Note: the PDK is modified. The flow below ran on IHP SG13G2 with a modified .lib file, in which the cells' delays, pin capacitances and power were randomly rescaled. The results are therefore not those of the original IHP SG13G2. The other PDK files (.lef, .gds, wire RC) are unchanged.

File: config.mk
export PLATFORM = ihp-sg13g2
export DESIGN_NAME = mem_access_unit
export DESIGN_NICKNAME = d
export VERILOG_FILES = /design/src/rtl/mem_pkg.sv /design/src/rtl/mem_lane_align.sv /design/src/rtl/mem_access_unit.sv
export SDC_FILE = /design/constraint.sdc
export NUM_CORES = 1
export LEC_CHECK = 0
export ABC_AREA = 1
export BUFFER_PORTS_ARGS = -buffer_cell sg13g2_buf_2
export CORE_MARGIN = 18
export CORE_UTILIZATION = 45
export CTS_BUF_LIST = sg13g2_buf_2
export DETAILED_ROUTE_END_ITERATION = 8
export LIB_FILES = /design/modified/sg13g2_stdcell_typ_1p20V_25C.lib
export PLACE_DENSITY = 0.72
export SYNTH_ARGS = -nofsm -noshare
export SYNTH_HDL_FRONTEND = slang
export SYNTH_SLANG_ARGS = --single-unit
File: constraint.sdc
create_clock -name clk -period 1.65 [get_ports clk]
set_input_delay 0.0825 -clock clk [delete_from_list [all_inputs] [get_ports clk]]
set_output_delay 0.0825 -clock clk [all_outputs]
set_load 0.05 [all_outputs]
File: src/rtl/mem_pkg.sv
// Shared types and helpers for the load/store unit: access sizes, fault causes and FSM states.
package mem_pkg;

  typedef enum logic [1:0] {
    SIZE_BYTE   = 2'b00,
    SIZE_HALF   = 2'b01,
    SIZE_WORD   = 2'b10,
    SIZE_DOUBLE = 2'b11
  } mem_size_e;

  typedef enum logic [1:0] {
    FAULT_SIZE     = 2'b00,
    FAULT_MISALIGN = 2'b01,
    FAULT_BUS      = 2'b10,
    FAULT_TIMEOUT  = 2'b11
  } mem_fault_e;

  typedef enum logic [1:0] {
    MAU_IDLE      = 2'b00,
    MAU_REQ       = 2'b01,
    MAU_WAIT_DROP = 2'b10
  } mau_state_e;

  // Number of bytes touched by an access of the given size code.
  function automatic logic [3:0] size_bytes(input logic [1:0] op);
    return 4'd1 << op;
  endfunction

endpackage

File: src/rtl/mem_lane_align.sv
// Byte-lane steering: places store data and strobes on the bus lanes and
// pulls load data back down to bit 0 with sign or zero extension.
module mem_lane_align
  import mem_pkg::*;
#(
  parameter int XLEN = 32,
  localparam int NB = XLEN / 8,
  localparam int OFFW = $clog2(XLEN / 8)
) (
  input  logic [1:0]      wr_op_i,
  input  logic [OFFW-1:0] wr_off_i,
  input  logic [XLEN-1:0] wr_data_i,
  output logic [NB-1:0]   wstrb_o,
  output logic [XLEN-1:0] wdata_o,
  input  logic [1:0]      rd_op_i,
  input  logic [OFFW-1:0] rd_off_i,
  input  logic            rd_unsigned_i,
  input  logic [XLEN-1:0] rd_data_i,
  output logic [XLEN-1:0] rd_ext_o
);

  logic [NB-1:0]   size_mask;
  logic [XLEN-1:0] lane_mask;
  logic [XLEN-1:0] rd_shift;
  logic [XLEN-1:0] keep;
  logic            sign;

  // Lanes outside the strobe are forced to zero so the bus never sees stale data bits.
  always_comb begin
    size_mask = NB'((16'd1 << size_bytes(wr_op_i)) - 16'd1);
    wstrb_o   = size_mask << wr_off_i;
    for (int i = 0; i < NB; i++) begin
      lane_mask[8*i +: 8] = {8{wstrb_o[i]}};
    end
    wdata_o = (wr_data_i << {wr_off_i, 3'b000}) & lane_mask;
  end

  always_comb begin
    rd_shift = rd_data_i >> {rd_off_i, 3'b000};
    case (rd_op_i)
      SIZE_BYTE: begin keep = XLEN'(8'hFF);          sign = rd_shift[7];  end
      SIZE_HALF: begin keep = XLEN'(16'hFFFF);       sign = rd_shift[15]; end
      SIZE_WORD: begin keep = XLEN'(32'hFFFF_FFFF);  sign = rd_shift[31]; end
      default:   begin keep = '1;                    sign = 1'b0;         end
    endcase
    rd_ext_o = (rd_shift & keep) | ((sign & ~rd_unsigned_i) ? ~keep : '0);
  end

endmodule

File: src/rtl/mem_access_unit.sv
// Load/store unit: validates one sized access per request, runs it over a
// single-outstanding req/ack bus and reports completion or a fault cause.
module mem_access_unit
  import mem_pkg::*;
#(
  parameter int XLEN    = 32,
  parameter int ADDR_W  = 32,
  parameter int TIMEOUT = 256
) (
  input  logic                clk,
  input  logic                reset,
  input  logic                available_i,
  input  logic                is_write_i,
  input  logic                is_unsigned_i,
  input  logic [1:0]          op_i,
  input  logic [ADDR_W-1:0]   addr_i,
  input  logic [XLEN-1:0]     in_i,
  output logic [XLEN-1:0]     out_o,
  output logic                busy_o,
  output logic                done_o,
  output logic                fault_o,
  output logic [1:0]          fault_cause_o,
  output logic                bus_req_o,
  output logic                bus_we_o,
  output logic [ADDR_W-1:0]   bus_addr_o,
  output logic [XLEN-1:0]     bus_wdata_o,
  output logic [XLEN/8-1:0]   bus_wstrb_o,
  input  logic                bus_ack_i,
  input  logic                bus_err_i,
  input  logic [XLEN-1:0]     bus_rdata_i
);

  localparam int NB    = XLEN / 8;
  localparam int OFFW  = $clog2(NB);
  localparam int CNT_W = (TIMEOUT > 1) ? $clog2(TIMEOUT) : 1;

  localparam logic [1:0] ST_IDLE      = MAU_IDLE;
  localparam logic [1:0] ST_REQ       = MAU_REQ;
  localparam logic [1:0] ST_WAIT_DROP = MAU_WAIT_DROP;

  logic [1:0]        state_q, state_d;
  logic [CNT_W-1:0]  cnt_q, cnt_d;
  logic [XLEN-1:0]   out_q, out_d;
  logic              busy_q, busy_d;
  logic              done_q, done_d;
  logic              fault_q, fault_d;
  logic [1:0]        cause_q, cause_d;
  logic              req_q, req_d;
  logic              we_q, we_d;
  logic [ADDR_W-1:0] addr_q, addr_d;
  logic [XLEN-1:0]   wdata_q, wdata_d;
  logic [NB-1:0]     wstrb_q, wstrb_d;
  logic [1:0]        rd_op_q, rd_op_d;
  logic [OFFW-1:0]   rd_off_q, rd_off_d;
  logic              rd_uns_q, rd_uns_d;

  logic [OFFW-1:0]   off;
  logic              size_invalid;
  logic              misaligned;
  logic              timeout_hit;
  logic [NB-1:0]     lane_wstrb;
  logic [XLEN-1:0]   lane_wdata;
  logic [XLEN-1:0]   rd_ext;

  assign off          = addr_i[OFFW-1:0];
  assign size_invalid = (op_i == SIZE_DOUBLE) && (XLEN == 32);
  assign misaligned   = (off & OFFW'(size_bytes(op_i) - 4'd1)) != '0;
  assign timeout_hit  = (TIMEOUT > 0) && (cnt_q == CNT_W'(TIMEOUT - 1));

  // Read side works from the offset/size captured at issue, not the live inputs.
  mem_lane_align #(.XLEN(XLEN)) u_lane (
    .wr_op_i       (op_i),
    .wr_off_i      (off),
    .wr_data_i     (in_i),
    .wstrb_o       (lane_wstrb),
    .wdata_o       (lane_wdata),
    .rd_op_i       (rd_op_q),
    .rd_off_i      (rd_off_q),
    .rd_unsigned_i (rd_uns_q),
    .rd_data_i     (bus_rdata_i),
    .rd_ext_o      (rd_ext)
  );

  always_comb begin
    state_d  = state_q;
    cnt_d    = cnt_q;
    out_d    = out_q;
    busy_d   = busy_q;
    done_d   = 1'b0;
    fault_d  = fault_q;
    cause_d  = cause_q;
    req_d    = req_q;
    we_d     = we_q;
    addr_d   = addr_q;
    wdata_d  = wdata_q;
    wstrb_d  = wstrb_q;
    rd_op_d  = rd_op_q;
    rd_off_d = rd_off_q;
    rd_uns_d = rd_uns_q;
    case (state_q)
      ST_IDLE: begin
        if (available_i) begin
          if (size_invalid) begin
            state_d = ST_WAIT_DROP;
            fault_d = 1'b1;
            cause_d = FAULT_SIZE;
          end else if (misaligned) begin
            state_d = ST_WAIT_DROP;
            fault_d = 1'b1;
            cause_d = FAULT_MISALIGN;
          end else begin
            state_d  = ST_REQ;
            cnt_d    = '0;
            busy_d   = 1'b1;
            req_d    = 1'b1;
            we_d     = is_write_i;
            addr_d   = {addr_i[ADDR_W-1:OFFW], OFFW'(0)};
            wdata_d  = lane_wdata;
            wstrb_d  = lane_wstrb;
            rd_op_d  = op_i;
            rd_off_d = off;
            rd_uns_d = is_unsigned_i;
          end
        end
      end
      ST_REQ: begin
        if (bus_ack_i) begin
          state_d = ST_WAIT_DROP;
          req_d   = 1'b0;
          busy_d  = 1'b0;
          if (bus_err_i) begin
            fault_d = 1'b1;
            cause_d = FAULT_BUS;
          end else begin
            done_d = 1'b1;
            if (!we_q) out_d = rd_ext;
          end
        end else if (timeout_hit) begin
          state_d = ST_WAIT_DROP;
          req_d   = 1'b0;
          busy_d  = 1'b0;
          fault_d = 1'b1;
          cause_d = FAULT_TIMEOUT;
        end else begin
          cnt_d = cnt_q + CNT_W'(1);
        end
      end
      // A new access may only start once the requester has dropped available.
      ST_WAIT_DROP: begin
        if (!available_i) begin
          state_d = ST_IDLE;
          fault_d = 1'b0;
        end
      end
      default: state_d = ST_IDLE;
    endcase
  end

  always_ff @(posedge clk) begin
    if (reset) begin
      state_q  <= ST_IDLE;
      cnt_q    <= '0;
      out_q    <= '0;
      busy_q   <= 1'b0;
      done_q   <= 1'b0;
      fault_q  <= 1'b0;
      cause_q  <= 2'b00;
      req_q    <= 1'b0;
      we_q     <= 1'b0;
      addr_q   <= '0;
      wdata_q  <= '0;
      wstrb_q  <= '0;
      rd_op_q  <= 2'b00;
      rd_off_q <= '0;
      rd_uns_q <= 1'b0;
    end else begin
      state_q  <= state_d;
      cnt_q    <= cnt_d;
      out_q    <= out_d;
      busy_q   <= busy_d;
      done_q   <= done_d;
      fault_q  <= fault_d;
      cause_q  <= cause_d;
      req_q    <= req_d;
      we_q     <= we_d;
      addr_q   <= addr_d;
      wdata_q  <= wdata_d;
      wstrb_q  <= wstrb_d;
      rd_op_q  <= rd_op_d;
      rd_off_q <= rd_off_d;
      rd_uns_q <= rd_uns_d;
    end
  end

  assign out_o         = out_q;
  assign busy_o        = busy_q;
  assign done_o        = done_q;
  assign fault_o       = fault_q;
  assign fault_cause_o = cause_q;
  assign bus_req_o     = req_q;
  assign bus_we_o      = we_q;
  assign bus_addr_o    = addr_q;
  assign bus_wdata_o   = wdata_q;
  assign bus_wstrb_o   = wstrb_q;

endmodule

File: ihp-sg13g2_excerpts/config.mk
# Excerpt of ihp-sg13g2/config.mk
# A value set with ?= is a default, which the design's own settings replace.
export DONT_USE_CELLS += \
sg13g2_lgcp_1 \
sg13g2_sighold \
sg13g2_slgcp_1 \
sg13g2_dfrbp_2
export CORE_MARGIN ?= 17.5
export PLACE_DENSITY ?= 0.65
export MIN_ROUTING_LAYER    ?= Metal2
export MAX_ROUTING_LAYER    ?= Metal5
File: ihp-sg13g2_excerpts/tech.lef
# Excerpt of ihp-sg13g2/lef/sg13g2_tech.lef
LAYER Metal2
  TYPE ROUTING ;
  DIRECTION VERTICAL ;
  PITCH 0.48 ;
  WIDTH 0.20 ;
END Metal2
LAYER Metal3
  TYPE ROUTING ;
  DIRECTION HORIZONTAL ;
  PITCH 0.42 ;
  WIDTH 0.20 ;
END Metal3
LAYER Metal4
  TYPE ROUTING ;
  DIRECTION VERTICAL ;
  PITCH 0.48 ;
  WIDTH 0.20 ;
END Metal4
LAYER Metal5
  TYPE ROUTING ;
  DIRECTION HORIZONTAL ;
  PITCH 0.42 ;
  WIDTH 0.20 ;
END Metal5
# Excerpt of ihp-sg13g2/lef/sg13g2_stdcell.lef
SITE CoreSite
  CLASS CORE ;
  SIZE 0.48 BY 3.78 ;
END CoreSite
File: ihp-sg13g2_excerpts/setRC.tcl
# Excerpt of ihp-sg13g2/setRC.tcl
# Resistance in kohm and capacitance in pF, per um of wire. Final timing uses extracted values instead.
set_layer_rc -layer Metal2 -resistance 2.53519E-03 -capacitance 1.69121E-04
set_layer_rc -layer Metal3 -resistance 1.54329E-03 -capacitance 1.82832E-04
set_layer_rc -layer Metal4 -resistance 6.31424E-04 -capacitance 1.66454E-04
set_layer_rc -layer Metal5 -resistance 6.84051E-04 -capacitance 8.57431E-05
set_wire_rc -signal -resistance 2.07259E-03 -capacitance 1.73072E-04
set_wire_rc -clock -resistance 2.48603E-03 -capacitance 1.44812E-04
File: ihp-sg13g2_excerpts/modified/cells.lib
/* modified .lib: these are not the original PDK's values */
/* Excerpt of the modified library that the flow read. It holds, for a selection of cell families,
   the type with the most total area after synthesis (run 1). Some cells of the worst setup path
   after synthesis (run 1) are included. Delay tables are given for some arcs of that path, cut to
   the rows and columns near its slews and loads. Further tables are examples, with their first few
   index points only. Other cells, attributes and tables are omitted. */
/* /design/modified/sg13g2_stdcell_typ_1p20V_25C.lib (modified) */
library (sg13g2_stdcell_typ_1p20V_25C) {
  delay_model : table_lookup;
  capacitive_load_unit (1,pf);
  leakage_power_unit : "1pW";
  time_unit : "1ns";
  voltage_unit : "1V";
  nom_voltage : 1.2;
  power_lut_template (POWER_7x7ds1) {
    variable_1 : input_transition_time;
    variable_2 : total_output_net_capacitance;
  }
  lu_table_template (TIMING_DELAY_7x7ds1) {
    variable_1 : input_net_transition;
    variable_2 : total_output_net_capacitance;
  }
  power_lut_template (passive_POWER_7x1ds1) {
    variable_1 : input_transition_time;
  }
  cell (sg13g2_a21oi_1) {
    area : 9.072;
    cell_leakage_power : 56.0937;
    pin (Y) {
      direction : "output";
      function : "!((A1*A2)+B1)";
      max_capacitance : 0.3;
      timing () {
        related_pin : "A1";
        timing_sense : negative_unate;
        timing_type : combinational;
        cell_rise (TIMING_DELAY_7x7ds1) {
          index_1 ("0.0186, 0.0966, 0.174");
          index_2 ("0.001, 0.0234");
          values ( \
            "0.0670816, 0.255545", \
            "0.103886, 0.301962", \
            "0.124033, 0.340986" \
          );
        }
      }
    }
    pin (A1) {
      direction : "input";
      capacitance : 0.00289336;
    }
    pin (A2) {
      direction : "input";
      capacitance : 0.00292751;
    }
    pin (B1) {
      direction : "input";
      capacitance : 0.00276316;
    }
  }
  cell (sg13g2_and3_1) {
    area : 12.7008;
    cell_leakage_power : 80.6641;
    pin (X) {
      direction : "output";
      function : "(A*B*C)";
      max_capacitance : 0.3;
      timing () {
        related_pin : "A";
        timing_sense : positive_unate;
        timing_type : combinational;
        cell_rise (TIMING_DELAY_7x7ds1) {
          index_1 ("0.0186, 0.0966");
          index_2 ("0.001, 0.0234");
          values ( \
            "0.113275, 0.20854", \
            "0.153342, 0.249251" \
          );
        }
      }
    }
    pin (A) {
      direction : "input";
      capacitance : 0.00329644;
    }
    pin (B) {
      direction : "input";
      capacitance : 0.00326873;
    }
    pin (C) {
      direction : "input";
      capacitance : 0.00327922;
    }
  }
  cell (sg13g2_buf_1) {
    area : 7.2576;
    cell_leakage_power : 48.5395;
    pin (X) {
      direction : "output";
      function : "A";
      max_capacitance : 0.3;
    }
    pin (A) {
      direction : "input";
      capacitance : 0.0024671;
    }
  }
  cell (sg13g2_buf_4) {
    area : 14.5152;
    pin (X) {
      direction : "output";
      function : "A";
      max_capacitance : 1.2;
      timing () {
        related_pin : "A";
        timing_sense : positive_unate;
        timing_type : combinational;
        cell_fall (TIMING_DELAY_7x7ds1) {
          index_1 ("0.0186, 0.0966, 0.174");
          index_2 ("0.001, 0.0936");
          values ( \
            "0.0930425, 0.188703", \
            "0.148769, 0.245932", \
            "0.185542, 0.285813" \
          );
        }
      }
    }
    pin (A) {
      direction : "input";
      capacitance : 0.00403534;
    }
  }
  cell (sg13g2_dfrbpq_1) {
    area : 48.9888;
    cell_leakage_power : 214.417;
    pin (Q) {
      direction : "output";
      function : "IQ";
      max_capacitance : 0.3;
      timing () {
        related_pin : "CLK";
        timing_sense : non_unate;
        timing_type : rising_edge;
        cell_rise (TIMING_DELAY_7x7ds1) {
          index_1 ("0.0186, 0.0966, 0.174");
          index_2 ("0.001, 0.0234");
          values ( \
            "0.132865, 0.188323", \
            "0.164801, 0.220747", \
            "0.186619, 0.242462" \
          );
        }
      }
    }
    pin (CLK) {
      direction : "input";
      capacitance : 0.00360058;
      internal_power () {
        rise_power (passive_POWER_7x1ds1) {
          index_1 ("0.0186, 0.0966, 0.174");
          values ( \
            "0.0144713, 0.0139653, 0.0139998" \
          );
        }
      }
    }
    pin (D) {
      direction : "input";
      capacitance : 0.00184551;
    }
    pin (RESET_B) {
      direction : "input";
      capacitance : 0.00661266;
    }
    ff (IQ,IQN) {
      clear : "RESET_B'";
      clocked_on : "CLK";
      next_state : "D";
    }
  }
  cell (sg13g2_inv_1) {
    area : 5.4432;
    cell_leakage_power : 36.5419;
    pin (Y) {
      direction : "output";
      function : "!(A)";
      max_capacitance : 0.3;
    }
    pin (A) {
      direction : "input";
      capacitance : 0.00272408;
    }
  }
  cell (sg13g2_inv_4) {
    area : 10.8864;
    pin (Y) {
      direction : "output";
      function : "!(A)";
      max_capacitance : 1.2;
      timing () {
        related_pin : "A";
        timing_sense : negative_unate;
        timing_type : combinational;
        cell_fall (TIMING_DELAY_7x7ds1) {
          index_1 ("0.0186, 0.0966, 0.174");
          index_2 ("0.001, 0.0936");
          values ( \
            "0.0213066, 0.0944697", \
            "0.0418942, 0.154157", \
            "0.0523134, 0.198631" \
          );
        }
      }
    }
    pin (A) {
      direction : "input";
      capacitance : 0.01066;
    }
  }
  cell (sg13g2_nand2_1) {
    area : 7.2576;
    cell_leakage_power : 54.4346;
    pin (Y) {
      direction : "output";
      function : "!(A*B)";
      max_capacitance : 0.3;
    }
    pin (A) {
      direction : "input";
      capacitance : 0.00366513;
    }
    pin (B) {
      direction : "input";
      capacitance : 0.00378221;
    }
  }
  cell (sg13g2_nand2b_2) {
    area : 14.5152;
    pin (Y) {
      direction : "output";
      function : "!(!A_N*B)";
      max_capacitance : 0.6;
      timing () {
        related_pin : "B";
        timing_sense : negative_unate;
        timing_type : combinational;
        cell_fall (TIMING_DELAY_7x7ds1) {
          index_1 ("0.0186, 0.0966");
          index_2 ("0.001, 0.0468");
          values ( \
            "0.0354705, 0.166534", \
            "0.0626274, 0.219785" \
          );
        }
      }
    }
    pin (A_N) {
      direction : "input";
      capacitance : 0.00279359;
    }
    pin (B) {
      direction : "input";
      capacitance : 0.00713189;
    }
  }
  cell (sg13g2_nor2_1) {
    area : 7.2576;
    cell_leakage_power : 58.8757;
    pin (Y) {
      direction : "output";
      function : "!(A+B)";
      max_capacitance : 0.3;
      internal_power () {
        related_pin : "B";
        rise_power (POWER_7x7ds1) {
          index_1 ("0.0186, 0.0966, 0.174");
          index_2 ("0.001, 0.0234");
          values ( \
            "0.00193233, 0.00229375", \
            "0.00186016, 0.00207464", \
            "0.00199346, 0.0020555" \
          );
        }
      }
    }
    pin (A) {
      direction : "input";
      capacitance : 0.00328393;
    }
    pin (B) {
      direction : "input";
      capacitance : 0.00315258;
    }
  }
  cell (sg13g2_nor2b_1) {
    area : 9.072;
    pin (Y) {
      direction : "output";
      function : "!(A+!B_N)";
      max_capacitance : 0.3;
      timing () {
        related_pin : "B_N";
        timing_sense : positive_unate;
        timing_type : combinational;
        cell_rise (TIMING_DELAY_7x7ds1) {
          index_1 ("0.0186, 0.0966");
          index_2 ("0.001, 0.0234");
          values ( \
            "0.0833931, 0.235711", \
            "0.122298, 0.274903" \
          );
        }
      }
    }
    pin (A) {
      direction : "input";
      capacitance : 0.00315736;
    }
    pin (B_N) {
      direction : "input";
      capacitance : 0.0024472;
    }
  }
  cell (sg13g2_o21ai_1) {
    area : 9.072;
    cell_leakage_power : 56.988;
    pin (Y) {
      direction : "output";
      function : "!((A1+A2)*B1)";
      max_capacitance : 0.3;
      timing () {
        related_pin : "A1";
        timing_sense : negative_unate;
        timing_type : combinational;
        cell_rise (TIMING_DELAY_7x7ds1) {
          index_1 ("0.0186, 0.0966, 0.174");
          index_2 ("0.001, 0.0234");
          values ( \
            "0.0915729, 0.306369", \
            "0.130627, 0.350764", \
            "0.156021, 0.388758" \
          );
        }
      }
      internal_power () {
        related_pin : "B1";
        rise_power (POWER_7x7ds1) {
          index_1 ("0.0186, 0.0966");
          index_2 ("0.001, 0.0234, 0.039");
          values ( \
            "0.00264099, 0.00344187, 0.00342998", \
            "0.00240182, 0.0030738, 0.00313457" \
          );
        }
      }
    }
    pin (A1) {
      direction : "input";
      capacitance : 0.00350641;
    }
    pin (A2) {
      direction : "input";
      capacitance : 0.00347422;
    }
    pin (B1) {
      direction : "input";
      capacitance : 0.00333802;
    }
  }
  cell (sg13g2_or2_1) {
    area : 9.072;
    cell_leakage_power : 52.8517;
    pin (X) {
      direction : "output";
      function : "(A+B)";
      max_capacitance : 0.3;
      timing () {
        related_pin : "A";
        timing_sense : positive_unate;
        timing_type : combinational;
        cell_rise (TIMING_DELAY_7x7ds1) {
          index_1 ("0.0186, 0.0966, 0.174");
          index_2 ("0.001, 0.0234, 0.039");
          values ( \
            "0.071022, 0.15415, 0.208875", \
            "0.117848, 0.201635, 0.256428", \
            "0.148046, 0.232929, 0.287669" \
          );
        }
      }
    }
    pin (A) {
      direction : "input";
      capacitance : 0.00353031;
    }
    pin (B) {
      direction : "input";
      capacitance : 0.00328488;
    }
  }
  cell (sg13g2_tiehi) {
    area : 7.2576;
    cell_leakage_power : 33.6783;
    pin (L_HI) {
      direction : "output";
      function : "1";
    }
  }
}
# results with the modified .lib
# Cells and area after synthesis (run 1), for the excerpt's cell types
# synth_cell_usage
cell	count	total_area_um2
dfrbpq_1	119	5829.7
o21ai_1	109	988.8
nor2_1	134	972.5
a21oi_1	77	698.5
inv_1	87	473.6
nand2_1	32	232.2
buf_1	31	225.0
nor2b_1	19	172.4
buf_4	2	29.0
and3_1	2	25.4
inv_4	2	21.8
nand2b_2	1	14.5
or2_1	1	9.1
tiehi	1	7.3
types not in the excerpt (19)	148	1651.0
total	765	11350.8

# Slew, load and delay along the worst setup path after synthesis (run 1)
# OpenSTA, ideal clock, no wires.
# synth_launch
kind	reg2reg
launch_clk_at_ns	0.0000
# synth_arcs
cell	arc	edge_in_out	in_slew_ns	fanout	output_load_pF	arc_delay_ns
dfrbpq_1	CLK -> Q	rise -> rise	0.0000	5	0.0168	0.1643
inv_1	A -> Y	rise -> fall	0.0661	2	0.0092	0.0744
nor2_2	B -> Y	fall -> rise	0.0560	3	0.0119	0.0895
inv_2	A -> Y	rise -> fall	0.0834	5	0.0186	0.0805
nor2b_2	A -> Y	fall -> rise	0.0589	3	0.0130	0.0916
nand2b_2	B -> Y	rise -> fall	0.0893	4	0.0163	0.1117
nor2_2	B -> Y	fall -> rise	0.0916	1	0.0095	0.0938
buf_8	A -> X	rise -> rise	0.0826	6	0.0259	0.1442
inv_4	A -> Y	rise -> fall	0.0436	5	0.0166	0.0423
buf_4	A -> X	fall -> fall	0.0302	10	0.0330	0.1345
nor2_1	A -> Y	fall -> rise	0.0596	1	0.0025	0.0734
nor2b_1	B_N -> Y	rise -> rise	0.0641	1	0.0032	0.1213
nor2_1	B -> Y	rise -> fall	0.0714	1	0.0019	0.0452
# synth_capture
arrival_time_ns	1.2666
t_required_ns	1.5438
slack_ns	0.2772

# results with the modified .lib
==> flow_summary.toml, run 1 <==
[outcome]
status = "complete, but fails checks"
violations = "fanout limit, setup timing"

[die]
die_w_um = 195
taps = 0
io-pin-count = 212
die-area_um2 = 38000
coreArea_um2 = 24500
die_y_um = 195
rows = 41
start_util_pct = 46.2

[final_layout]
antenna_cells = 0
fillers = 1167
drive_above_1_share_pct = 25.6
seqCellArea_um2 = 5830
final_cell_mix = "283 x buf_2, 133 x nor2_1, 119 x tiehi"
final_common_cell = "buf_2"
area_growth_pct = 51.5
design_area_um2 = 17200
fin_nets = 1421
multi_input_area_um2 = 4410

[clocking]
numCtsBuffers = 49
cts.sinks = 119
root_buffer = "buf_2"
htree_num_levels = 5
clk-insertion-delay-late_ns = 0.71
clock_path_buffers = 3
clk_transition_reported_paths_ns = 0.09
cts_tree = "built"

[global_routing]
grt_pass1_wl_um = 49000
grt_max_degree = 17
gr-total-overflow = 0
grt_pass1_vias = 7079
grt_usage_pct = 11.2
antenna_found_initial = 0

[critical_path]
criticalPathCategory = "primary input to flop"
r2r_start = "cnt_q[0]"
max_stage_delay_ns = 0.61
path_max_fanout = 8
cp.buffers_inverters = 5
cp-start-kind = "primary input"
crit_path_cell_trace = "dlygate4sd3_1 -> buf_2 -> inv_2 -> a21oi_2 -> dlygate4sd3_1 -> a22oi_1 -> nor2_2 -> buf_4 -> a22oi_1 -> nor2_1"
crit_arrival_ns = 2.25
cp_top_family = "buffers and inverters"
critPathLaunch = "op_i[1]"
cp-end-kind = "flop"
crit_slowest_cell = "dlygate4sd3_1"
worstPathRequired_ns = 2.24

[logic_synthesis]
synthSimpleGateAreaFrac_pct = 17.8
synth_compound_area_share_pct = 20.7
seq_area_frac_synth_pct = 51.4
synth_comb_area_leader = "compound AO/OA/AOI/OAI gates"
synth_cells = 765
synth-xor-area-share_pct = 0
synth_ff_type = "dfrbpq_1"
synth.distinct_cells = 33
avgSynthCellArea_um2 = 14.8
yosysWarnings = 1
synthMuxAreaShare_pct = 0
netlist_area_um2 = 11400
ys_seq_elements = 119

[place]
io_buffers = 209
gp_congestion = 0.582
hpwl_um = 22700
dp_slack_ns = -0.279
place_area_um2 = 14600

[worst_hold_path]
hp-class = "primary input to flop"
hold_start = "addr_i[0]"

[timing]
finalHoldViolations = 0
tightest_slew_ns = 0.465
setup_tns_ns = -0.0136
timing.fmax_mhz = 601
rsz0062_at_grt = "yes"
finalCritPeriodShare_pct = 101
final_max_slew_viol_count = 0
finalClockSkew_ns = 0.0225
finalSetupViolations = 1
min_period_ns = 1.66
max-slew-margin-rel_pct = 81.4
drv_fanout = 1
hold_ws_ns = 0.119
finalWorstSetupSlack_ns = -0.0136

[routing]
dr.pass1.iters = 4
wirelength_um = 32500
wl_per_cell_um = 24.6
antenna_left = 0
vias_per_cell = 5.38
dr.first_iter.drc_count = 436
drc = 0
vias = 7113

[pwr]
total_power_uw = 8560
ir_worst_vdd_mv = 7.63
p_leak_uw = 0.314
p_per_area_nw_per_um2 = 498

[job]
cap_violations = 0
-- state kept, by name, summed over array words and instances, names as in the netlist, 2 cells and up --
register,cells
bus_addr_o,30
bus_wdata_o,32
bus_wstrb_o,4
cnt_q,8
fault_cause_o,2
out_o,32
rd_off_q,2
rd_op_q,2
state_q,2
-- logic make-up after synthesis --
logic type | count (synthesis)
compound gates | 245
buf+inv | 151
flops | 119
other cells | 2
simple gates | 248
-- per-layer routing --
metal   vias up  global-route usage (%)  wire [um]
Metal5        -                       0          1
Metal4        2                   0.371       1500
Metal3      262                    16.3      13400
Metal2     3233                    29.6      17700
Metal1     3616                       -          -
-- path summary, 6_finish.rpt --
path	to	slack [ns]	cells after the start
worst max-delay path	bus_wdata_o[22]	-0.01	10
worst min-delay path	bus_wdata_o[23]	0.12	7
worst max register to register	cnt_q[2]	0.11	8
worst min register to register	cnt_q[3]	0.33	2
-- cell usage after synthesis, types with 2 or more instances --
library cell	number	area (um2)
and3_1	2	25.4
a21o_1	7	88.9
inv_8	3	54.4
a22oi_1	50	542
nand2_2	2	21.8
nor2_1	134	973
nor3_1	32	290
o21ai_1	109	989
nand2b_1	5	45.4
inv_2	4	29.0
a21oi_2	2	29.0
buf_4	2	29.0
nor2b_2	2	25.4
nand3_1	3	27.2
nor3_2	3	49.0
nor2b_1	19	172
buf_2	15	136
nor4_1	3	32.7
inv_4	2	21.8
nand2_1	32	232
nor2_2	6	65.3
inv_1	87	474
buf_1	31	225
a21oi_1	77	699
dfrbpq_1	119	5830
buf_8	7	165
-- metrics by stage --
step	util [%]	std cells
floorplan	-	884
global placement	59.4	1139
detailed placement	59.5	1140
CTS	69.4	1316
global route	70.1	1323
finish	70.1	1323
-- worst min-delay path: stages --
cell	delay [ns]
buf_2	0.10
inv_4	0.04
buf_1	0.16
a22oi_1	0.18
nor2_2	0.09
a22oi_1	0.09
nor2_1	0.05
-- layout make-up --
class,count,share of cell area [%]
tie cells,121,5.11
repair buffers,436,28.9
multi-input cells,493,25.7
flip-flops and latches,119,33.9
clock buffers,58,3.06
inverters,96,3.38
-- where the power goes --
group	internal, uW	switching [uW]
logic	679	797
clock network	844	871
registers	5300	70.7
-- repair_timing --
item                                   in CTS  in global routing
setup endpoints to repair                   5                 62
endpoints found under the hold margin     110                  1
setup buffers                               2                  7
hold buffers                              116                  1
pin swaps                                   0                  5
gates resized for setup                     0                 19
Note: power is estimated with default switching activity, not from simulation.
==> run 2: changes to the inputs <==
--- a/config.mk
+++ b/config.mk
@@ -13,6 +13,7 @@
 export DETAILED_ROUTE_END_ITERATION = 8
 export LIB_FILES = /design/modified/sg13g2_stdcell_typ_1p20V_25C.lib
 export PLACE_DENSITY = 0.72
+export SETUP_SLACK_MARGIN = 0.1
 export SYNTH_ARGS = -nofsm -noshare
 export SYNTH_HDL_FRONTEND = slang
 export SYNTH_SLANG_ARGS = --single-unit
# results with the modified .lib
==> flow_summary.toml, run 2 (synthesis results as in run 1) <==
[outcome]
status = "complete, but fails checks"
violations = "fanout limit"

[routing]
drc = 0
dr.first_iter.drc_count = 501
vias_per_cell = 5.43
wl_metal2_um = 17800
wl_metal3_um = 13400
antenna_left = 0
wl_metal4_um = 1670
vias = 7222
dr.pass1.iters = 5
wl_per_cell_um = 24.7
wirelength_um = 32900

[clocking]
clk-insertion-delay-late_ns = 0.70
cts_tree = "built"
numCtsBuffers = 49
htree_num_levels = 5
cts.sinks = 119
clock_path_buffers = 3
clk_transition_reported_paths_ns = 0.10
root_buffer = "buf_2"

[timing]
finalClockSkew_ns = 0.0253
timing.fmax_mhz = 639
drv_fanout = 1
finalHoldViolations = 0
finalCritPeriodShare_pct = 94.9
rsz0062_at_grt = "yes"
tightest_slew_ns = 0.313
max-slew-margin-rel_pct = 87.5
min_period_ns = 1.57
finalSetupViolations = 0
final_max_slew_viol_count = 0

[pwr]
total_power_uw = 8590
p_per_area_nw_per_um2 = 495
ir_worst_vdd_mv = 8.46
p_leak_uw = 0.311

[final_layout]
fillers = 1153
final_common_cell = "buf_2"
fin_cells = 1331
area_growth_pct = 52.9
antenna_cells = 0
final_cell_mix = "283 x buf_2, 130 x nor2_1, 119 x tiehi"
drive_above_1_share_pct = 26.7
utilization_pct = 70.7
fin_nets = 1429

[worst_hold_path]
hp-class = "primary input to flop"
worstHoldEndpoint = "bus_wdata_o[23]"
hold_start = "addr_i[0]"
hold_depth = 7

[critical_path]
worstPathRequired_ns = 2.25
r2r_start = "state_q[0]"
crit_slowest_cell = "dlygate4sd3_1"
cp-start-kind = "primary input"
crit_path_cell_trace = "dlygate4sd3_1 -> buf_2 -> nor2_1 -> a21o_1 -> o21ai_1 -> dlygate4sd3_1 -> a22oi_1 -> nor2_1"
path_depth = 8
max_stage_delay_ns = 0.67
path_max_fanout = 2
reg2reg_slack_ns = 0.12
cp_top_family = "buffers and inverters"
r2r_end = "out_o[6]"
criticalPathCategory = "primary input to flop"
crit_arrival_ns = 2.16
cp-end-kind = "flop"
rr_worst_depth = 10
cp.buffers_inverters = 3

[die]
io-pin-count = 212
start_util_pct = 46.2
die-area_um2 = 38000
coreArea_um2 = 24500
rows = 41
die_w_um = 195
taps = 0
die_y_um = 195

[global_routing]
grt_usage_pct = 11.2
grt_pass1_wl_um = 49300
gr-total-overflow = 0
grt_pass1_vias = 7053
grt_max_degree = 17
antenna_found_initial = 0

[place]
gp_congestion = 0.582
io_buffers = 209
dp.cells = 1140
hpwl_um = 22700

[job]
cap_violations = 0
run 2: worst reg2reg max path, stage delays in order, from the launching register on:
cell and delay [ns]:
dfrbpq_2 0.20, inv_4 0.05, nor2_2 0.10, inv_2 0.06, nor2b_2 0.09, nand2b_2 0.09, nor2_2 0.19, buf_8 0.23
buf_16 0.14, buf_1 0.14, a21oi_1 0.12
run 2: what timing repair did:
item / CTS / global route
resized for setup: 8 / 36
setup buffers: 5 / 14
hold buffers: 113 / 2
setup endpoints to repair: 38 / 95
gates cloned: 0 / 0
pin swaps: 1 / 10
endpoints found under the hold margin: 109 / 2
run 2: worst max-delay path by stage:
stage,startpoint,endpoint,slack (ns)
finish,in_i[12],bus_wdata_o[28],0.08
global route,state_q[0],out_o[1],0.04
CTS,state_q[1],bus_wdata_o[11],0.07
detailed placement,op_i[0],bus_addr_o[8],-0.28
global placement,op_i[0],bus_wdata_o[11],0.02
floorplan,state_q[0],out_o[11],0.28
run 2: report_power, final:
part | total, uW | internal [uW] | switching (uW)
registers | 5380 | 5310 | 71.1
clock network | 1710 | 844 | 870
logic | 1500 | 696 | 806
run 2: final cells by class:
cell class              instances  area, um2  area share, %
flip-flops and latches        119       5840           33.6
tie cells                     121        878           5.06
multi-input cells             493       4440           25.6
repair buffers                444       5100           29.4
inverters                      96        584           3.37
clock buffers                  58        526           3.03
run 2: layer usage:
metal | vias to the layer above | track usage (%) | share of wire [%]
Metal5 | - | 0 | 0.33
Metal4 | 11 | 0.313 | 5.1
Metal3 | 272 | 16.2 | 41
Metal2 | 3310 | 30.1 | 54
Metal1 | 3629 | - | -
run 2: metrics by stage:
stage	area [um2]	TNS (ns)	hold WS, ns	setup slack [ns]
6_report	17400	0	0.130	0.0839
5_1_grt	17400	0	0.0422	0.0444
4_1_cts	17000	0	0.0159	0.0718
3_5_place_dp	14600	-1.47	0.301	-0.279
3_3_place_gp	14600	0	0.295	0.0162
2_1_floorplan	12200	0	0.208	0.277
==> run 3: changes to the inputs <==
--- a/config.mk
+++ b/config.mk
@@ -7,12 +7,16 @@
 export LEC_CHECK = 0
 export ABC_AREA = 1
 export BUFFER_PORTS_ARGS = -buffer_cell sg13g2_buf_2
+export CAP_MARGIN = 40
+export CELL_PAD_IN_SITES_DETAIL_PLACEMENT = 2
+export CELL_PAD_IN_SITES_GLOBAL_PLACEMENT = 2
 export CORE_MARGIN = 18
-export CORE_UTILIZATION = 45
+export CORE_UTILIZATION = 33
 export CTS_BUF_LIST = sg13g2_buf_2
 export DETAILED_ROUTE_END_ITERATION = 8
 export LIB_FILES = /design/modified/sg13g2_stdcell_typ_1p20V_25C.lib
-export PLACE_DENSITY = 0.72
+export PLACE_DENSITY_LB_ADDON = 0.1
+export RECOVER_POWER = 50
 export SETUP_SLACK_MARGIN = 0.1
 export SYNTH_ARGS = -nofsm -noshare
 export SYNTH_HDL_FRONTEND = slang
# results with the modified .lib
==> flow_summary.toml, run 3 (synthesis results as in run 1) <==
[final_layout]
fillers = 2160
final_common_cell = "buf_2"
final_cell_mix = "286 x buf_2, 124 x nor2_1, 119 x tiehi"
area_growth_pct = 55.8
utilization_pct = 52.8
design_area_um2 = 17700
fin_nets = 1426
drive_above_1_share_pct = 29.8
antenna_cells = 0

[global_routing]
grt_pass1_vias = 7695
grt_max_degree = 17
grt_pass1_wl_um = 57900
gr-total-overflow = 0
antenna_found_initial = 0
grt_usage_pct = 10.5

[routing]
wl_per_cell_um = 30.3
wl_metal3_um = 15400
vias = 7094
wl_metal2_um = 23900
wirelength_um = 40200
dr.first_iter.drc_count = 372
top_layer = "Metal5"
vias_per_cell = 5.34
drc = 0
dr.pass1.iters = 4
wl_metal4_um = 854
antenna_left = 0

[timing]
hold_ws_ns = 0.158
timing.fmax_mhz = 614
finalCritPeriodShare_pct = 98.7
final_max_slew_viol_count = 0
drv_fanout = 1
min_period_ns = 1.63
finalClockSkew_ns = 0.0362
finalSetupViolations = 0
finalWorstSetupSlack_ns = 0.0208
max-slew-margin-rel_pct = 84.1
rsz0062_at_grt = "yes"
finalHoldViolations = 0
setup_tns_ns = 0
tightest_slew_ns = 0.399

[place]
dp_slack_ns = -0.398
place_area_um2 = 14600
hpwl_um = 27000
io_buffers = 209
gp_congestion = 0.560

[worst_hold_path]
hold_depth = 3
hp-class = "primary input to flop"
hold_start = "reset"

[outcome]
status = "complete, but fails checks"
violations = "fanout limit"

[die]
taps = 0
die_y_um = 221
rows = 48
coreArea_um2 = 33500
io-pin-count = 212
start_util_pct = 33.9
die-area_um2 = 49100
die_w_um = 221

[critical_path]
worstPathRequired_ns = 2.25
critPathLaunch = "state_q[0]"
crit_path_cell_trace = "inv_4 -> nor2_2 -> inv_4 -> nor2b_2 -> nand2b_2 -> nor2_2 -> buf_8 -> buf_1 -> buf_2 -> o21ai_1 -> nor2_1"
rr_worst_depth = 11
r2r_start = "state_q[0]"
cp-start-kind = "flop"
r2r_end = "out_o[14]"
worstSetupEndpoint = "out_o[14]"
crit_slowest_cell = "dfrbpq_2"
reg2reg_slack_ns = 0.02
path_max_fanout = 3
criticalPathCategory = "flop to flop"
cp-end-kind = "flop"
crit_arrival_ns = 2.23
max_stage_delay_ns = 0.20

[clocking]
clock_path_buffers = 3
cts_tree = "built"
cts.sinks = 119
htree_num_levels = 5
numCtsBuffers = 49
clk_transition_reported_paths_ns = 0.10
clk-insertion-delay-late_ns = 0.73
root_buffer = "buf_2"

[pwr]
p_leak_uw = 0.603
ir_worst_vdd_mv = 9.08
p_per_area_nw_per_um2 = 496

[job]
cap_violations = 0
[run 3: changes by cell type in the layout (fill, tap and decap cells not counted), sizes merged]
cell         previous run  this run
buf                   387       394
dlygate4sd3           115       105
[run 3: power breakdown]
group | internal [uW] | switching, uW
logic | 732 | 879
clock network | 846 | 946
registers | 5300 | 75.0
[run 3: repair_timing]
item,4_1_cts,5_1_grt
pin swaps,6,39
setup endpoints to repair,36,93
gates cloned,0,0
setup buffers,9,14
resized for setup,37,70
hold endpoints to repair,111,1
hold buffers,104,1
[run 3: metrics by stage]
step / total power (uW) / instances
global placement: 6690 / 1140
global route: 9080 / 1328
floorplan: 6240 / 884
CTS: 8650 / 1313
detailed placement: 6720 / 1142
finish: 8780 / 1328
[run 3: cell type report]
class                           count  area (um2)  area share [%]
Sequential cell                   119        5840            33.0
Multi-Input combinational cell    493        4590            25.9
Clock buffer                       58         526            2.97
Tie cell                          121         878            4.96
Timing Repair Buffer              441        5260            29.7
Inverter                           96         601            3.39
[run 3: worst min-delay path by stage]
stage	to	slack (ns)
6_report	bus_wstrb_o[2]	0.16
5_1_grt	bus_addr_o[13]	0.05
4_1_cts	out_o[15]	0.03
3_5_place_dp	cnt_q[3]	0.30
3_3_place_gp	cnt_q[3]	0.30
2_1_floorplan	bus_addr_o[31]	0.21
[run 3: worst max-delay path: cells and delay by family (launching register included)]
kind	cells	cell delay, ns
and+or+nand+nor	5	0.60
DFF	1	0.20
AOI/OAI and AO/OA	1	0.13
buffers and inverters	5	0.57
[run 3: routing by layer]
layer,track usage (%),vias up
Metal1,-,3626
Metal5,0,-
Metal4,0.0180,4
Metal2,28.5,3350
Metal3,14.8,114
